`config.mk`:
```
export PLATFORM = ihp-sg13g2
export DESIGN_NAME = dlx_mem_arbiter
export DESIGN_NICKNAME = d
export VERILOG_FILES = /design/src/rtl/dlx_mem_arbiter.sv
export SDC_FILE = /design/constraint.sdc
export NUM_CORES = 1
export LEC_CHECK = 0
export ABC_AREA = 1
export ABC_CLOCK_PERIOD_IN_PS = 3200
export BUFFER_PORTS_ARGS = -buffer_cell sg13g2_buf_4
export CORE_MARGIN = 20
export CORE_UTILIZATION = 53
export CTS_CLUSTER_SIZE = 8
export DETAILED_ROUTE_END_ITERATION = 12
export PLACE_DENSITY = 0.88
export SYNTH_ARGS = -nofsm -noshare
export SYNTH_HDL_FRONTEND = slang
export SYNTH_SLANG_ARGS = --single-unit
```
`constraint.sdc`:
```
create_clock -name clk -period 3.2 [get_ports clk]
set_clock_uncertainty 0.2 [all_clocks]
set_input_delay 0.16 -clock clk [delete_from_list [all_inputs] [get_ports clk]]
set_output_delay 0.16 -clock clk [all_outputs]
set_load 0.01 [all_outputs]
```
`src/rtl/dlx_mem_arbiter.sv`:
```
// Shares one memory port between DLX instruction fetch and data access; data wins unless fetch has waited DC_BURST_MAX grants.
// Latency: grant registers mem_* one cycle after request; ack and rdata one cycle after mem_ready (2-cycle minimum round trip).
// Backpressure: requesters stall on ic_wait/dc_wait until ack; mem_* held stable until mem_ready.
module dlx_mem_arbiter #(
    parameter int ADDR_W       = 32,
    parameter int DATA_W       = 32,
    parameter int DC_BURST_MAX = 4
) (
    input  logic              clk,
    input  logic              rst_n,
    input  logic              ic_req,
    input  logic [ADDR_W-1:0] ic_addr,
    output logic [DATA_W-1:0] ic_rdata,
    output logic              ic_ack,
    output logic              ic_wait,
    input  logic              dc_req,
    input  logic              dc_we,
    input  logic [ADDR_W-1:0] dc_addr,
    input  logic [DATA_W-1:0] dc_wdata,
    output logic [DATA_W-1:0] dc_rdata,
    output logic              dc_ack,
    output logic              dc_wait,
    output logic              mem_req,
    output logic              mem_we,
    output logic [ADDR_W-1:0] mem_addr,
    output logic [DATA_W-1:0] mem_wdata,
    input  logic [DATA_W-1:0] mem_rdata,
    input  logic              mem_ready
);

    localparam int STREAK_W = $clog2(DC_BURST_MAX + 1);

    typedef enum logic [1:0] {
        IDLE    = 2'd0,
        IC_BUSY = 2'd1,
        DC_BUSY = 2'd2
    } state_t;

    state_t              r_state;
    state_t              w_state_nxt;
    logic                w_grant_ic;
    logic                w_grant_dc;
    logic                w_done;
    logic                w_ic_eff;
    logic                w_dc_eff;
    logic                w_streak_full;
    logic [STREAK_W-1:0] r_streak;

    logic                r_mem_req;
    logic                r_mem_we;
    logic [ADDR_W-1:0]   r_mem_addr;
    logic [DATA_W-1:0]   r_mem_wdata;
    logic [DATA_W-1:0]   r_ic_rdata;
    logic [DATA_W-1:0]   r_dc_rdata;
    logic                r_ic_ack;
    logic                r_dc_ack;

    // A requester still holds its request during its own ack cycle; mask it there.
    assign w_ic_eff      = ic_req & ~r_ic_ack;
    assign w_dc_eff      = dc_req & ~r_dc_ack;
    assign w_streak_full = (r_streak == STREAK_W'(DC_BURST_MAX));

    assign ic_wait   = ic_req & ~r_ic_ack;
    assign dc_wait   = dc_req & ~r_dc_ack;
    assign ic_ack    = r_ic_ack;
    assign dc_ack    = r_dc_ack;
    assign ic_rdata  = r_ic_rdata;
    assign dc_rdata  = r_dc_rdata;
    assign mem_req   = r_mem_req;
    assign mem_we    = r_mem_we;
    assign mem_addr  = r_mem_addr;
    assign mem_wdata = r_mem_wdata;

    // State register.
    always_ff @(posedge clk or negedge rst_n) begin
        if (!rst_n) r_state <= IDLE;
        else        r_state <= w_state_nxt;
    end

    // Arbitration and completion detect; mem_ready is only honoured while busy.
    always_comb begin
        w_state_nxt = r_state;
        w_grant_ic  = 1'b0;
        w_grant_dc  = 1'b0;
        w_done      = 1'b0;
        case (r_state)
            IDLE: begin
                if (w_dc_eff && !(w_ic_eff && w_streak_full)) begin
                    w_grant_dc  = 1'b1;
                    w_state_nxt = DC_BUSY;
                end else if (w_ic_eff) begin
                    w_grant_ic  = 1'b1;
                    w_state_nxt = IC_BUSY;
                end
            end
            IC_BUSY, DC_BUSY: begin
                if (mem_ready) begin
                    w_done      = 1'b1;
                    w_state_nxt = IDLE;
                end
            end
            default: w_state_nxt = IDLE;
        endcase
    end

    // Memory port registers, read-data capture and one-cycle ack pulses.
    always_ff @(posedge clk or negedge rst_n) begin
        if (!rst_n) begin
            r_mem_req   <= 1'b0;
            r_mem_we    <= 1'b0;
            r_mem_addr  <= '0;
            r_mem_wdata <= '0;
            r_ic_rdata  <= '0;
            r_dc_rdata  <= '0;
            r_ic_ack    <= 1'b0;
            r_dc_ack    <= 1'b0;
        end else begin
            r_ic_ack <= 1'b0;
            r_dc_ack <= 1'b0;
            if (w_grant_ic) begin
                r_mem_req  <= 1'b1;
                r_mem_we   <= 1'b0;
                r_mem_addr <= ic_addr;
            end
            if (w_grant_dc) begin
                r_mem_req   <= 1'b1;
                r_mem_we    <= dc_we;
                r_mem_addr  <= dc_addr;
                r_mem_wdata <= dc_wdata;
            end
            if (w_done) begin
                r_mem_req <= 1'b0;
                if (r_state == IC_BUSY) begin
                    r_ic_rdata <= mem_rdata;
                    r_ic_ack   <= 1'b1;
                end else begin
                    r_dc_ack <= 1'b1;
                    // Writes leave the last read value visible to the pipeline.
                    if (!r_mem_we) r_dc_rdata <= mem_rdata;
                end
            end
        end
    end

    // Count consecutive data grants taken while fetch was asking; saturates at the bound.
    always_ff @(posedge clk or negedge rst_n) begin
        if (!rst_n) begin
            r_streak <= '0;
        end else if (w_grant_ic) begin
            r_streak <= '0;
        end else if (w_grant_dc) begin
            if (!ic_req)             r_streak <= '0;
            else if (!w_streak_full) r_streak <= r_streak + STREAK_W'(1);
        end
    end

endmodule

```
==> results of run 1 <==
[flip-flops by register name, summed over array words and instances (netlist names), 2 cells and up]
register / count
ic_rdata: 32
mem_wdata: 32
r_state: 2
dc_rdata: 32
r_streak: 3
mem_addr: 32
[power by group through the flow]
stage / combinational [mW] / sequential, mW / clock, mW
after global placement: 2.17 / 3.72 / 0
after floorplan: 0.883 / 3.81 / 0
after global routing: 2.90 / 3.86 / 2.24
after CTS: 2.53 / 3.75 / 2.13
after detailed placement: 2.26 / 3.74 / 0
final: 2.76 / 3.81 / 2.17
[layout make-up]
class	instances	area (um2)	share of cell area
Sequential cell	137	6710	0.371
Timing Repair Buffer	468	6540	0.361
Multi-Input combinational cell	327	3080	0.170
Clock buffer	49	1500	0.0831
Inverter	40	221	0.0122
Clock inverter	9	49.0	0.00271
[cells in the final DEF, fill, tap and decap left out, types with 2 or more instances in the layout]
cell,instances
nand2_1,43
nor2_1,70
dlygate4sd3_1,133
nand2_2,3
buf_4,267
buf_8,33
o21ai_1,66
inv_2,2
a21oi_1,64
mux2_1,32
dfrbpq_1,137
nand3_1,8
buf_16,16
nor3_1,2
nand2b_1,34
buf_1,68
inv_1,47
[layer usage]
| metal | part of all wire | track usage |
|---|---|---|
| Metal4 | 0.12 | 0.0407 |
| Metal5 | 0.0067 | 0.00383 |
| Metal2 | 0.50 | 0.453 |
| Metal3 | 0.37 | 0.211 |
[metrics by stage]
stage | utilization | power, mW
2_1_floorplan | - | 4.70
3_3_place_gp | 0.751 | 5.89
3_5_place_dp | 0.751 | 6.00
4_1_cts | 0.946 | 8.41
5_1_grt | 0.946 | 9.00
6_report | 0.946 | 8.74
[critical path, delay by kind of cell]
| kind | cells | cell delay, ps |
|---|---|---|
| buffers and inverters | 9 | 1890 |
| AND/OR/NAND/NOR | 5 | 440 |
| AO/OA/AOI/OAI | 2 | 140 |
[path summary, 6_finish.rpt]
check	start	to	slack, ps	cells after the start
min in group asynchronous	rst_n	mem_wdata[8]$_DFFE_PN0P_	220	2
max	ic_req	mem_addr[17]$_DFFE_PN0P_	590	16
max reg2reg	r_streak[0]$_DFFE_PN0P_	mem_addr[17]$_DFFE_PN0P_	640	13
max in group asynchronous	rst_n	r_state[0]$_DFFE_PN0P_	1600	6
min	dc_rdata[23]$_DFFE_PN0P_	dc_rdata[23]$_DFFE_PN0P_	100	2
min reg2reg	dc_rdata[23]$_DFFE_PN0P_	dc_rdata[23]$_DFFE_PN0P_	100	2
[logic make-up after synthesis]
kind of cell,Yosys count
AOI/OAI and AO/OA,130
xor gates and xnor gates,1
buffers and inverters,72
DFF,137
muxes,32
and+or+nand+nor,164
==> flow_results.xml, run 1 <==
<?xml version="1.0" encoding="UTF-8"?>
<metrics>
  <group name="worst_setup_path">
    <metric name="worst-setup-path-type" unit="">input port to register</metric>
    <metric name="crit_fanout" unit="">8</metric>
    <metric name="crit_top_cell" unit="">buf_1</metric>
    <metric name="crit_slowest_cell" unit="">dlygate4sd3_1</metric>
    <metric name="worst-endpoint-arrival" unit="ps">2640</metric>
    <metric name="end_kind" unit="">register</metric>
    <metric name="required" unit="ps">3230</metric>
    <metric name="critical_path.max_stage_delay" unit="ps">430</metric>
    <metric name="worstPathCellList" unit="">dlygate4sd3_1, buf_4, inv_2, nor2_2, nand3_1, nand2_2, inv_1, nand2_2, buf_1, buf_1, buf_1, buf_1, nand2b_1, o21ai_1, dlygate4sd3_1, a21oi_1</metric>
    <metric name="start_kind" unit="">input port</metric>
  </group>
  <group name="clock_network">
    <metric name="clockBufferDepth" unit="">3</metric>
    <metric name="cts_tree" unit="">done</metric>
    <metric name="postCtsResizedCells" unit="">0</metric>
    <metric name="worst_setup_hold_path_clk_slew" unit="ps">30</metric>
    <metric name="cts-hold-fix-buffers" unit="">133</metric>
    <metric name="clk_root_buffer_cell" unit="">buf_8</metric>
    <metric name="cts-buffers-inserted" unit="">49</metric>
    <metric name="numClockSinks" unit="">137</metric>
    <metric name="post_cts.repair.setup_buffers" unit="">0</metric>
    <metric name="htree_levels" unit="">5</metric>
    <metric name="clk_latency" unit="ps">370</metric>
  </group>
  <group name="synth">
    <metric name="synth.lib_cells_used.distinct" unit="">21</metric>
    <metric name="yosys.area.top_type" unit="">dfrbpq_1</metric>
    <metric name="synth.mux.area_fraction" unit="">0.0552</metric>
    <metric name="synthesis.area" unit="mm2">0.0105</metric>
    <metric name="netlist_instances" unit="">536</metric>
    <metric name="synth.yosys.seq_area_share" unit="">0.639</metric>
    <metric name="cell_with_the_most_instances_after_synthesis" unit="">dfrbpq_1</metric>
    <metric name="synth_seq_cells" unit="">137</metric>
    <metric name="cell_types_with_the_largest_area_share_after_synthesis" unit="">dfrbpq_1 64%, o21ai_1 5.7%, a21oi_1 5.5%</metric>
    <metric name="main_combinational_cell_family_by_area_after_synthesis" unit="">simple AND/OR/NAND/NOR gates</metric>
    <metric name="postSynthAreaPerCell" unit="um2">19.6</metric>
    <metric name="synth.net_count" unit="">670</metric>
    <metric name="synth_warnings" unit="">1</metric>
    <metric name="synth_top_area_frac" unit="">0.639</metric>
    <metric name="synth_xor_xnor_area_share" unit="">0.00138</metric>
    <metric name="leading_post_synthesis_cells_by_instance_count" unit="">137 x dfrbpq_1, 70 x nor2_1, 66 x o21ai_1</metric>
    <metric name="synth-compound-area-share" unit="">0.112</metric>
    <metric name="synth_simple_gate_area_share" unit="">0.124</metric>
    <metric name="dominantRegCellSynth" unit="">dfrbpq_1</metric>
  </group>
  <group name="detailed_routing">
    <metric name="drc" unit="">0</metric>
    <metric name="metal3_length" unit="mm">15.5</metric>
    <metric name="detail_route.wl_per_cell" unit="um">40.6</metric>
    <metric name="drt_iter0_markers" unit="">691</metric>
    <metric name="dr_total_vias" unit="">6833</metric>
    <metric name="avgViaCountPerCell" unit="">6.63</metric>
    <metric name="route.antenna.remaining_nets" unit="">0</metric>
    <metric name="metal4WireLength" unit="mm">5.02</metric>
    <metric name="drt-metal2-wl" unit="mm">21.0</metric>
    <metric name="dr.pass1.iters" unit="">5</metric>
    <metric name="drt-total-wl" unit="mm">41.8</metric>
  </group>
  <group name="placement">
    <metric name="placed_instances" unit="">839</metric>
    <metric name="estimated_wirelength_of_the_detail_placed_design" unit="mm">22.3</metric>
    <metric name="preCtsSetupSlack" unit="ps">1320</metric>
    <metric name="io_buffer_count" unit="">267</metric>
    <metric name="placed_cell_area" unit="mm2">0.0144</metric>
    <metric name="gp_congestion" unit="">0.653</metric>
  </group>
  <group name="power">
    <metric name="power_density_of_the_placed_cells" unit="mW/mm2">483</metric>
    <metric name="swShare" unit="">0.277</metric>
    <metric name="power.share.combinational" unit="">0.316</metric>
    <metric name="vdd_drop_max" unit="mV">7.44</metric>
    <metric name="leakagePower" unit="nW">332</metric>
    <metric name="p_sw" unit="mW">2.42</metric>
    <metric name="power_frac_clock" unit="">0.248</metric>
    <metric name="pwr-share-seq" unit="">0.436</metric>
    <metric name="cell_internal_pwr" unit="mW">6.32</metric>
  </group>
  <group name="sta">
    <metric name="period_minus_slack" unit="ps">2610</metric>
    <metric name="drv_fanout" unit="">1</metric>
    <metric name="setup_tns" unit="ps">0</metric>
    <metric name="period_share" unit="">0.814</metric>
    <metric name="timing.final.max_slew_violations" unit="">0</metric>
    <metric name="finalSetupViolations" unit="">0</metric>
    <metric name="max-slew-margin-rel" unit="">0.892</metric>
    <metric name="clock.fmax" unit="GHz">0.384</metric>
    <metric name="hold_viol_final" unit="">0</metric>
    <metric name="timing.hold.ws" unit="ps">102</metric>
    <metric name="max_slew.worst_pin.slew" unit="ps">272</metric>
    <metric name="finalWorstSetupSlack" unit="ps">594</metric>
    <metric name="grt_setup_unrepaired" unit="">false</metric>
  </group>
  <group name="floorplan">
    <metric name="die_area" unit="mm2">0.0327</metric>
    <metric name="cell_rows" unit="">36</metric>
    <metric name="num_io_pins" unit="">268</metric>
    <metric name="start_util" unit="">0.549</metric>
    <metric name="die_height" unit="um">181</metric>
    <metric name="coreArea" unit="mm2">0.0191</metric>
    <metric name="floorplan.tapcells" unit="">0</metric>
    <metric name="die_w" unit="um">181</metric>
  </group>
  <group name="finish">
    <metric name="finish.net_count" unit="">1157</metric>
    <metric name="layout-area-overhead-vs-synth" unit="%">72.2</metric>
    <metric name="insertedDiodeCount" unit="">0</metric>
    <metric name="final.fill_count" unit="">288</metric>
    <metric name="stdcell_area" unit="mm2">0.0181</metric>
    <metric name="layout-drive-gt1-share" unit="">0.315</metric>
    <metric name="final_cells" unit="">1030</metric>
  </group>
  <group name="global_route">
    <metric name="grt_max_degree" unit="">17</metric>
    <metric name="grt_pass1_wl" unit="mm">60.2</metric>
    <metric name="grt_overflow_total" unit="">0</metric>
    <metric name="grt_usage" unit="">0.169</metric>
    <metric name="grt_pass1_vias" unit="">6748</metric>
    <metric name="grt_antenna_before_repair" unit="">0</metric>
  </group>
  <group name="outcome">
    <metric name="outcome" unit="">finished with violations</metric>
    <metric name="failing_checks" unit="">max-fanout violations</metric>
  </group>
  <group name="hold_path">
    <metric name="worst_hold_path_type" unit="">register to register</metric>
  </group>
  <group name="flow_run">
    <metric name="max_cap_viol_count" unit="">0</metric>
  </group>
</metrics>
(Power assumes the default switching activity.)
==> run 2, diff against run 1 <==
==> config.mk (replaced) <==
export PLATFORM = ihp-sg13g2
export DESIGN_NAME = dlx_mem_arbiter
export DESIGN_NICKNAME = d
export VERILOG_FILES = /design/src/rtl/dlx_mem_arbiter.sv
export SDC_FILE = /design/constraint.sdc
export NUM_CORES = 1
export LEC_CHECK = 0
export ABC_AREA = 0
export ABC_CLOCK_PERIOD_IN_PS = 2600
export BUFFER_PORTS_ARGS = -buffer_cell sg13g2_buf_4
export CORE_MARGIN = 20
export CORE_UTILIZATION = 49
export CTS_CLUSTER_SIZE = 8
export DETAILED_ROUTE_END_ITERATION = 12
export PLACE_DENSITY = 0.82
export SYNTH_ARGS = -nofsm -noshare
export SYNTH_HDL_FRONTEND = slang
export SYNTH_SLANG_ARGS = --single-unit
==> constraint.sdc (replaced) <==
create_clock -name clk -period 2.6 [get_ports clk]
set_clock_uncertainty 0.2 [all_clocks]
set_input_delay 0.13 -clock clk [delete_from_list [all_inputs] [get_ports clk]]
set_output_delay 0.13 -clock clk [all_outputs]
set_load 0.01 [all_outputs]
==> run 2 against run 1 <==
The run still ends with max-fanout violations unresolved. Flip-flop and latch count is the same. Combinational power grew 21%. Setup slack lost 150 ps. Routed wire length shrank 27%. Count of clock-buffer cells in the layout is the same. Final cell count shrank 18%.
==> flow_results.xml, run 2 <==
<?xml version="1.0" encoding="UTF-8"?>
<metrics>
  <group name="detailed_routing">
    <metric name="detail_route.wl_per_cell" unit="um">36.3</metric>
    <metric name="drt_iter0_markers" unit="">267</metric>
    <metric name="dr_total_vias" unit="">4739</metric>
    <metric name="route.antenna.remaining_nets" unit="">0</metric>
    <metric name="drt-total-wl" unit="mm">30.6</metric>
    <metric name="drc" unit="">0</metric>
    <metric name="avgViaCountPerCell" unit="">5.62</metric>
    <metric name="dr.pass1.iters" unit="">4</metric>
  </group>
  <group name="clock_network">
    <metric name="htree_levels" unit="">5</metric>
    <metric name="cts_tree" unit="">done</metric>
    <metric name="clockBufferDepth" unit="">3</metric>
    <metric name="clk_root_buffer_cell" unit="">buf_8</metric>
    <metric name="worst_setup_hold_path_clk_slew" unit="ps">30</metric>
    <metric name="postCtsResizedCells" unit="">0</metric>
    <metric name="cts-buffers-inserted" unit="">49</metric>
    <metric name="clk_latency" unit="ps">360</metric>
    <metric name="numClockSinks" unit="">137</metric>
  </group>
  <group name="placement">
    <metric name="estimated_wirelength_of_the_detail_placed_design" unit="mm">20.5</metric>
    <metric name="gp_congestion" unit="">0.594</metric>
    <metric name="io_buffer_count" unit="">267</metric>
    <metric name="placed_cell_area" unit="mm2">0.0142</metric>
  </group>
  <group name="sta">
    <metric name="hold_viol_final" unit="">0</metric>
    <metric name="grt_setup_unrepaired" unit="">false</metric>
    <metric name="timing.final.max_slew_violations" unit="">0</metric>
    <metric name="drv_fanout" unit="">1</metric>
    <metric name="max_slew.worst_pin.slew" unit="ps">379</metric>
    <metric name="setup_tns" unit="ps">0</metric>
    <metric name="timing.hold.ws" unit="ps">108</metric>
    <metric name="finalSetupViolations" unit="">0</metric>
    <metric name="period_share" unit="">0.829</metric>
    <metric name="max-slew-margin-rel" unit="">0.849</metric>
    <metric name="period_minus_slack" unit="ps">2160</metric>
    <metric name="clock.fmax" unit="GHz">0.464</metric>
  </group>
  <group name="floorplan">
    <metric name="start_util" unit="">0.502</metric>
    <metric name="die_height" unit="um">187</metric>
    <metric name="die_w" unit="um">187</metric>
    <metric name="floorplan.tapcells" unit="">0</metric>
    <metric name="cell_rows" unit="">38</metric>
    <metric name="coreArea" unit="mm2">0.0210</metric>
    <metric name="num_io_pins" unit="">268</metric>
    <metric name="die_area" unit="mm2">0.0349</metric>
  </group>
  <group name="synth">
    <metric name="synth.net_count" unit="">491</metric>
    <metric name="cell_with_the_most_instances_after_synthesis" unit="">mux2_1</metric>
    <metric name="netlist_instances" unit="">357</metric>
    <metric name="synth.yosys.seq_area_share" unit="">0.636</metric>
    <metric name="dominantRegCellSynth" unit="">dfrbpq_1</metric>
    <metric name="synthesis.area" unit="mm2">0.0106</metric>
    <metric name="synth_seq_cells" unit="">137</metric>
    <metric name="cell_types_with_the_largest_area_share_after_synthesis" unit="">dfrbpq_1 64%, mux2_1 27%, buf_16 3.0%</metric>
    <metric name="yosys.area.top_type" unit="">dfrbpq_1</metric>
    <metric name="synth.lib_cells_used.distinct" unit="">26</metric>
    <metric name="leading_post_synthesis_cells_by_instance_count" unit="">155 x mux2_1, 137 x dfrbpq_1, 7 x buf_16, 7 x buf_8</metric>
    <metric name="postSynthAreaPerCell" unit="um2">29.6</metric>
    <metric name="synth_top_area_frac" unit="">0.636</metric>
    <metric name="synth_warnings" unit="">1</metric>
  </group>
  <group name="power">
    <metric name="power_density_of_the_placed_cells" unit="mW/mm2">597</metric>
    <metric name="vdd_drop_max" unit="mV">6.00</metric>
    <metric name="leakagePower" unit="nW">433</metric>
    <metric name="report.power.total" unit="mW">10.7</metric>
  </group>
  <group name="global_route">
    <metric name="grt_usage" unit="">0.116</metric>
    <metric name="grt_antenna_before_repair" unit="">0</metric>
    <metric name="grt_overflow_total" unit="">0</metric>
    <metric name="grt_max_degree" unit="">17</metric>
    <metric name="grt_pass1_vias" unit="">5246</metric>
    <metric name="grt_pass1_wl" unit="mm">43.9</metric>
  </group>
  <group name="outcome">
    <metric name="outcome" unit="">finished with violations</metric>
    <metric name="failing_checks" unit="">max-fanout violations</metric>
  </group>
  <group name="worst_setup_path">
    <metric name="crit_fanout" unit="">8</metric>
    <metric name="end_kind" unit="">register</metric>
    <metric name="required" unit="ps">2650</metric>
    <metric name="start_kind" unit="">input port</metric>
    <metric name="reg2reg_setup_slack" unit="ps">500</metric>
    <metric name="worst-setup-path-type" unit="">input port to register</metric>
    <metric name="worst-endpoint-arrival" unit="ps">2200</metric>
  </group>
  <group name="finish">
    <metric name="stdcell_area" unit="mm2">0.0180</metric>
    <metric name="mostFrequentLayoutCells" unit="">267 x buf_4, 155 x mux2_1, 137 x dfrbpq_1</metric>
    <metric name="final_common_cell" unit="">buf_4</metric>
    <metric name="layout-drive-gt1-share" unit="">0.394</metric>
    <metric name="finish.net_count" unit="">970</metric>
    <metric name="post_route_core_utilization" unit="">0.855</metric>
    <metric name="insertedDiodeCount" unit="">0</metric>
    <metric name="layout-area-overhead-vs-synth" unit="%">70.3</metric>
  </group>
  <group name="hold_path">
    <metric name="worst_hold_path_type" unit="">register to register</metric>
  </group>
  <group name="flow_run">
    <metric name="max_cap_viol_count" unit="">0</metric>
  </group>
</metrics>
run 2: stage by stage:
step | setup WS, ps | std cells
floorplan | 1400 | 357
global placement | 969 | 651
detailed placement | 894 | 651
CTS | 514 | 843
global route | 353 | 843
finish | 444 | 843
run 2: cell families (layout without fill, tap and decap cells):
| group | Yosys count | in the layout | share of synthesized area |
|---|---|---|---|
| AO/OA/AOI/OAI | 10 | 10 | 0.00945 |
| buffers and inverters | 25 | 511 | 0.0543 |
| flip-flops | 137 | 137 | 0.636 |
| multiplexers | 160 | 160 | 0.276 |
| AND/OR/NAND/NOR | 25 | 25 | 0.0241 |
run 2: layout make-up:
| type | instances | area [um2] |
|---|---|---|
| inverters | 4 | 23.6 |
| clock buffers | 49 | 1500 |
| fillers | 566 | 3060 |
| repair buffers | 449 | 6420 |
| multi-input cells | 195 | 3270 |
| clock inverters | 9 | 49.0 |
| flip-flops and latches | 137 | 6710 |
run 2: critical path: stages:
cell           delay [ps]
dlygate4sd3_1         360
buf_4                  90
nor2b_2               140
nand2_1                90
nor2_2                110
buf_1                 230
buf_1                 300
mux2_1                230
dlygate4sd3_1         410
mux2_1                120
run 2: final timing paths:
kind / start / to / cells past startpoint
max in group asynchronous: rst_n / mem_we$_DFFE_PN0P_ / 5
min in group asynchronous: rst_n / mem_addr[11]$_DFFE_PN0P_ / 3
min reg2reg: r_state[1]$_DFFE_PN0P_ / r_state[0]$_DFFE_PN0P_ / 1
max reg2reg: r_state[0]$_DFFE_PN0P_ / mem_addr[10]$_DFFE_PN0P_ / 8
max: dc_req / mem_addr[10]$_DFFE_PN0P_ / 10
min: r_state[1]$_DFFE_PN0P_ / r_state[0]$_DFFE_PN0P_ / 1
run 2: power by group:
part | internal (mW) | switching (mW) | total (mW)
Clock | 1.83 | 0.789 | 2.62
Sequential | 4.31 | 0.455 | 4.76
Combinational | 2.16 | 1.19 | 3.35
Total | 8.29 | 2.44 | 10.7
run 2: per-layer routing:
layer,track usage,wire (um),vias up
Metal1,-,-,2349
Metal2,0.322,17500,2287
Metal3,0.160,12100,103
Metal4,0.00222,943,0
Metal5,0,0,-
run 2: repair_timing:
action,in CTS,in global routing
endpoints found under the hold margin,156,0
hold buffers,134,0
setup buffers,0,0
==> run 3, diff against run 2 <==
--- a/config.mk
+++ b/config.mk
@@ -6,7 +6,7 @@
 export NUM_CORES = 1
 export LEC_CHECK = 0
 export ABC_AREA = 0
-export ABC_CLOCK_PERIOD_IN_PS = 2600
+export ABC_CLOCK_PERIOD_IN_PS = 2000
 export BUFFER_PORTS_ARGS = -buffer_cell sg13g2_buf_4
 export CORE_MARGIN = 20
 export CORE_UTILIZATION = 49
==> constraint.sdc (replaced) <==
create_clock -name clk -period 2 [get_ports clk]
set_clock_uncertainty 0.2 [all_clocks]
set_input_delay 0.1 -clock clk [delete_from_list [all_inputs] [get_ports clk]]
set_output_delay 0.1 -clock clk [all_outputs]
set_load 0.01 [all_outputs]
==> run 3 against run 2 <==
The flow still finishes with violations (max-fanout violations). First-iteration DRC count grew 21%. Global-route usage grew 0.47 points. Flip-flop and latch count did not move. Routed wire length up 3.8%. Register-to-register slack got worse by 400 ps. Final cell count is 0.12% lower. Via count increased by 1.5%. Final area up 0.10%. Combinational power grew 32%. Core utilization up 0.086 points. Die area is the same. Non-clock buffer count decreased by 1.
==> flow_results.xml, run 3 (synthesis results as in run 2) <==
<?xml version="1.0" encoding="UTF-8"?>
<metrics>
  <group name="sta">
    <metric name="setup_tns" unit="ps">0</metric>
    <metric name="clock.fmax" unit="GHz">0.514</metric>
    <metric name="finalSetupViolations" unit="">0</metric>
    <metric name="finalWorstSetupSlack" unit="ps">52.9</metric>
    <metric name="max_slew.worst_pin.slew" unit="ps">305</metric>
    <metric name="grt_setup_unrepaired" unit="">false</metric>
    <metric name="drv_fanout" unit="">1</metric>
    <metric name="timing.final.max_slew_violations" unit="">0</metric>
    <metric name="hold_viol_final" unit="">0</metric>
    <metric name="period_minus_slack" unit="ps">1950</metric>
    <metric name="max-slew-margin-rel" unit="">0.879</metric>
    <metric name="period_share" unit="">0.974</metric>
  </group>
  <group name="worst_setup_path">
    <metric name="end_kind" unit="">register</metric>
    <metric name="reg2reg_setup_slack" unit="ps">100</metric>
    <metric name="worstPathCellList" unit="">dlygate4sd3_1, buf_4, nor2b_2, nand2_1, nor2_2, buf_1, mux2_1, dlygate4sd3_1, mux2_1</metric>
    <metric name="critical_path.max_stage_delay" unit="ps">400</metric>
    <metric name="crit_cells" unit="">9</metric>
    <metric name="critical_path.reg2reg.startpoint" unit="">r_streak[1]$_DFFE_PN0P_</metric>
    <metric name="path_delay_family" unit="">buffers and inverters</metric>
    <metric name="worst-setup-path-type" unit="">input port to register</metric>
    <metric name="start_kind" unit="">input port</metric>
    <metric name="reg2reg_to" unit="">mem_addr[3]$_DFFE_PN0P_</metric>
    <metric name="crit_fanout" unit="">8</metric>
    <metric name="worstRegToRegCells" unit="">7</metric>
    <metric name="crit_slowest_cell" unit="">dlygate4sd3_1</metric>
    <metric name="worst-endpoint-arrival" unit="ps">1990</metric>
    <metric name="required" unit="ps">2040</metric>
    <metric name="cp_num_buf_inv" unit="">4</metric>
  </group>
  <group name="finish">
    <metric name="post_route_core_utilization" unit="">0.855</metric>
    <metric name="layout-drive-gt1-share" unit="">0.404</metric>
    <metric name="finish.net_count" unit="">969</metric>
    <metric name="final_common_cell" unit="">buf_4</metric>
    <metric name="insertedDiodeCount" unit="">0</metric>
    <metric name="mostFrequentLayoutCells" unit="">268 x buf_4, 155 x mux2_1, 137 x dfrbpq_1</metric>
    <metric name="stdcell_area" unit="mm2">0.0180</metric>
    <metric name="layout-area-overhead-vs-synth" unit="%">70.5</metric>
  </group>
  <group name="floorplan">
    <metric name="die_w" unit="um">187</metric>
    <metric name="floorplan.tapcells" unit="">0</metric>
    <metric name="cell_rows" unit="">38</metric>
    <metric name="die_height" unit="um">187</metric>
    <metric name="die_area" unit="mm2">0.0349</metric>
    <metric name="start_util" unit="">0.502</metric>
    <metric name="num_io_pins" unit="">268</metric>
    <metric name="coreArea" unit="mm2">0.0210</metric>
  </group>
  <group name="hold_path">
    <metric name="timing.hold.worst_path_depth" unit="">1</metric>
    <metric name="startpoint_of_the_tightest_hold_check_path" unit="">r_state[1]$_DFFE_PN0P_</metric>
    <metric name="worst_hold_path_type" unit="">register to register</metric>
    <metric name="holdPathEnd" unit="">r_state[0]$_DFFE_PN0P_</metric>
  </group>
  <group name="global_route">
    <metric name="grt_usage" unit="">0.121</metric>
    <metric name="grt_antenna_before_repair" unit="">0</metric>
    <metric name="grt_max_degree" unit="">17</metric>
    <metric name="grt_pass1_vias" unit="">5166</metric>
    <metric name="grt_pass1_wl" unit="mm">45.4</metric>
    <metric name="grt_overflow_total" unit="">0</metric>
  </group>
  <group name="detailed_routing">
    <metric name="route.antenna.remaining_nets" unit="">0</metric>
    <metric name="metal4WireLength" unit="mm">1.08</metric>
    <metric name="dr_total_vias" unit="">4812</metric>
    <metric name="drc" unit="">0</metric>
    <metric name="drt-metal2-wl" unit="mm">18.6</metric>
    <metric name="dr.pass1.iters" unit="">5</metric>
    <metric name="detail_route.wl_per_cell" unit="um">37.7</metric>
    <metric name="drt_iter0_markers" unit="">323</metric>
    <metric name="drt-total-wl" unit="mm">31.8</metric>
    <metric name="avgViaCountPerCell" unit="">5.71</metric>
    <metric name="metal3_length" unit="mm">12.1</metric>
  </group>
  <group name="outcome">
    <metric name="failing_checks" unit="">max-fanout violations</metric>
    <metric name="outcome" unit="">finished with violations</metric>
  </group>
  <group name="placement">
    <metric name="preCtsSetupSlack" unit="ps">436</metric>
    <metric name="placed_cell_area" unit="mm2">0.0143</metric>
    <metric name="estimated_wirelength_of_the_detail_placed_design" unit="mm">20.2</metric>
    <metric name="gp_congestion" unit="">0.595</metric>
    <metric name="io_buffer_count" unit="">267</metric>
  </group>
  <group name="power">
    <metric name="leakagePower" unit="nW">442</metric>
    <metric name="report.power.total" unit="mW">14.0</metric>
    <metric name="vdd_drop_max" unit="mV">5.31</metric>
    <metric name="power_density_of_the_placed_cells" unit="mW/mm2">781</metric>
  </group>
  <group name="clock_network">
    <metric name="cts-buffers-inserted" unit="">49</metric>
    <metric name="cts_tree" unit="">done</metric>
    <metric name="clockBufferDepth" unit="">3</metric>
    <metric name="worst_setup_hold_path_clk_slew" unit="ps">30</metric>
    <metric name="numClockSinks" unit="">137</metric>
    <metric name="clk_root_buffer_cell" unit="">buf_8</metric>
    <metric name="post_cts.repair.setup_buffers" unit="">0</metric>
    <metric name="clk_latency" unit="ps">360</metric>
    <metric name="htree_levels" unit="">5</metric>
  </group>
  <group name="flow_run">
    <metric name="max_cap_viol_count" unit="">0</metric>
  </group>
</metrics>
## run 3: cell count changes in the layout (fill, tap and decap cells not counted), sizes merged
cell,previous run,this run
dlygate4sd3,134,133
## run 3: area by class of cell
cell class | instances | area [um2]
Sequential cell | 137 | 6710
Timing Repair Buffer | 448 | 6430
Multi-Input combinational cell | 195 | 3270
Fill cell | 541 | 3040
Clock buffer | 49 | 1500
Clock inverter | 9 | 49.0
Inverter | 4 | 23.6
## run 3: report_power, final
group / total [mW] / switching (mW) / internal [mW]
logic: 4.43 / 1.61 / 2.82
registers: 6.21 / 0.611 / 5.60
clock network: 3.41 / 1.03 / 2.38
total: 14.0 / 3.25 / 10.8
## run 3: worst max path at each step
| stage | startpoint | endpoint | slack, ps |
|---|---|---|---|
| finish | dc_req | mem_addr[3]$_DFFE_PN0P_ | 50 |
| global route | dc_req | mem_addr[3]$_DFFE_PN0P_ | 6 |
| CTS | dc_req | mem_addr[17]$_DFFE_PN0P_ | 90 |
| detailed placement | dc_req | mem_wdata[17]$_DFFE_PN0P_ | 440 |
| global placement | dc_req | mem_wdata[15]$_DFFE_PN0P_ | 490 |
| floorplan | dc_ack$_DFF_PN0_ | mem_addr[30]$_DFFE_PN0P_ | 800 |
## run 3: repair_timing
item                       4_1_cts  5_1_grt
resized for setup                0        1
hold buffers                   133        0
setup endpoints to repair        0        2
hold endpoints to repair       165        0
## run 3: layer usage
layer,share of wire,GRT usage
Metal2,0.58,0.342
Metal3,0.38,0.159
Metal4,0.034,0.00548
Metal5,0,0
## run 3: metrics by stage
stage	std cells	hold slack, ps
detailed placement	651	86.4
finish	842	96.7
global route	842	87.9
CTS	842	91.9
floorplan	357	-2.99
global placement	651	75.4
## run 3: worst reg2reg max path: stages (launching register included)
cell and delay (ps):
dfrbpq_1 220, nand2b_2 140, nor3_2 50, nor2_2 190, buf_1 240, mux2_1 210, dlygate4sd3_1 400, mux2_1 130
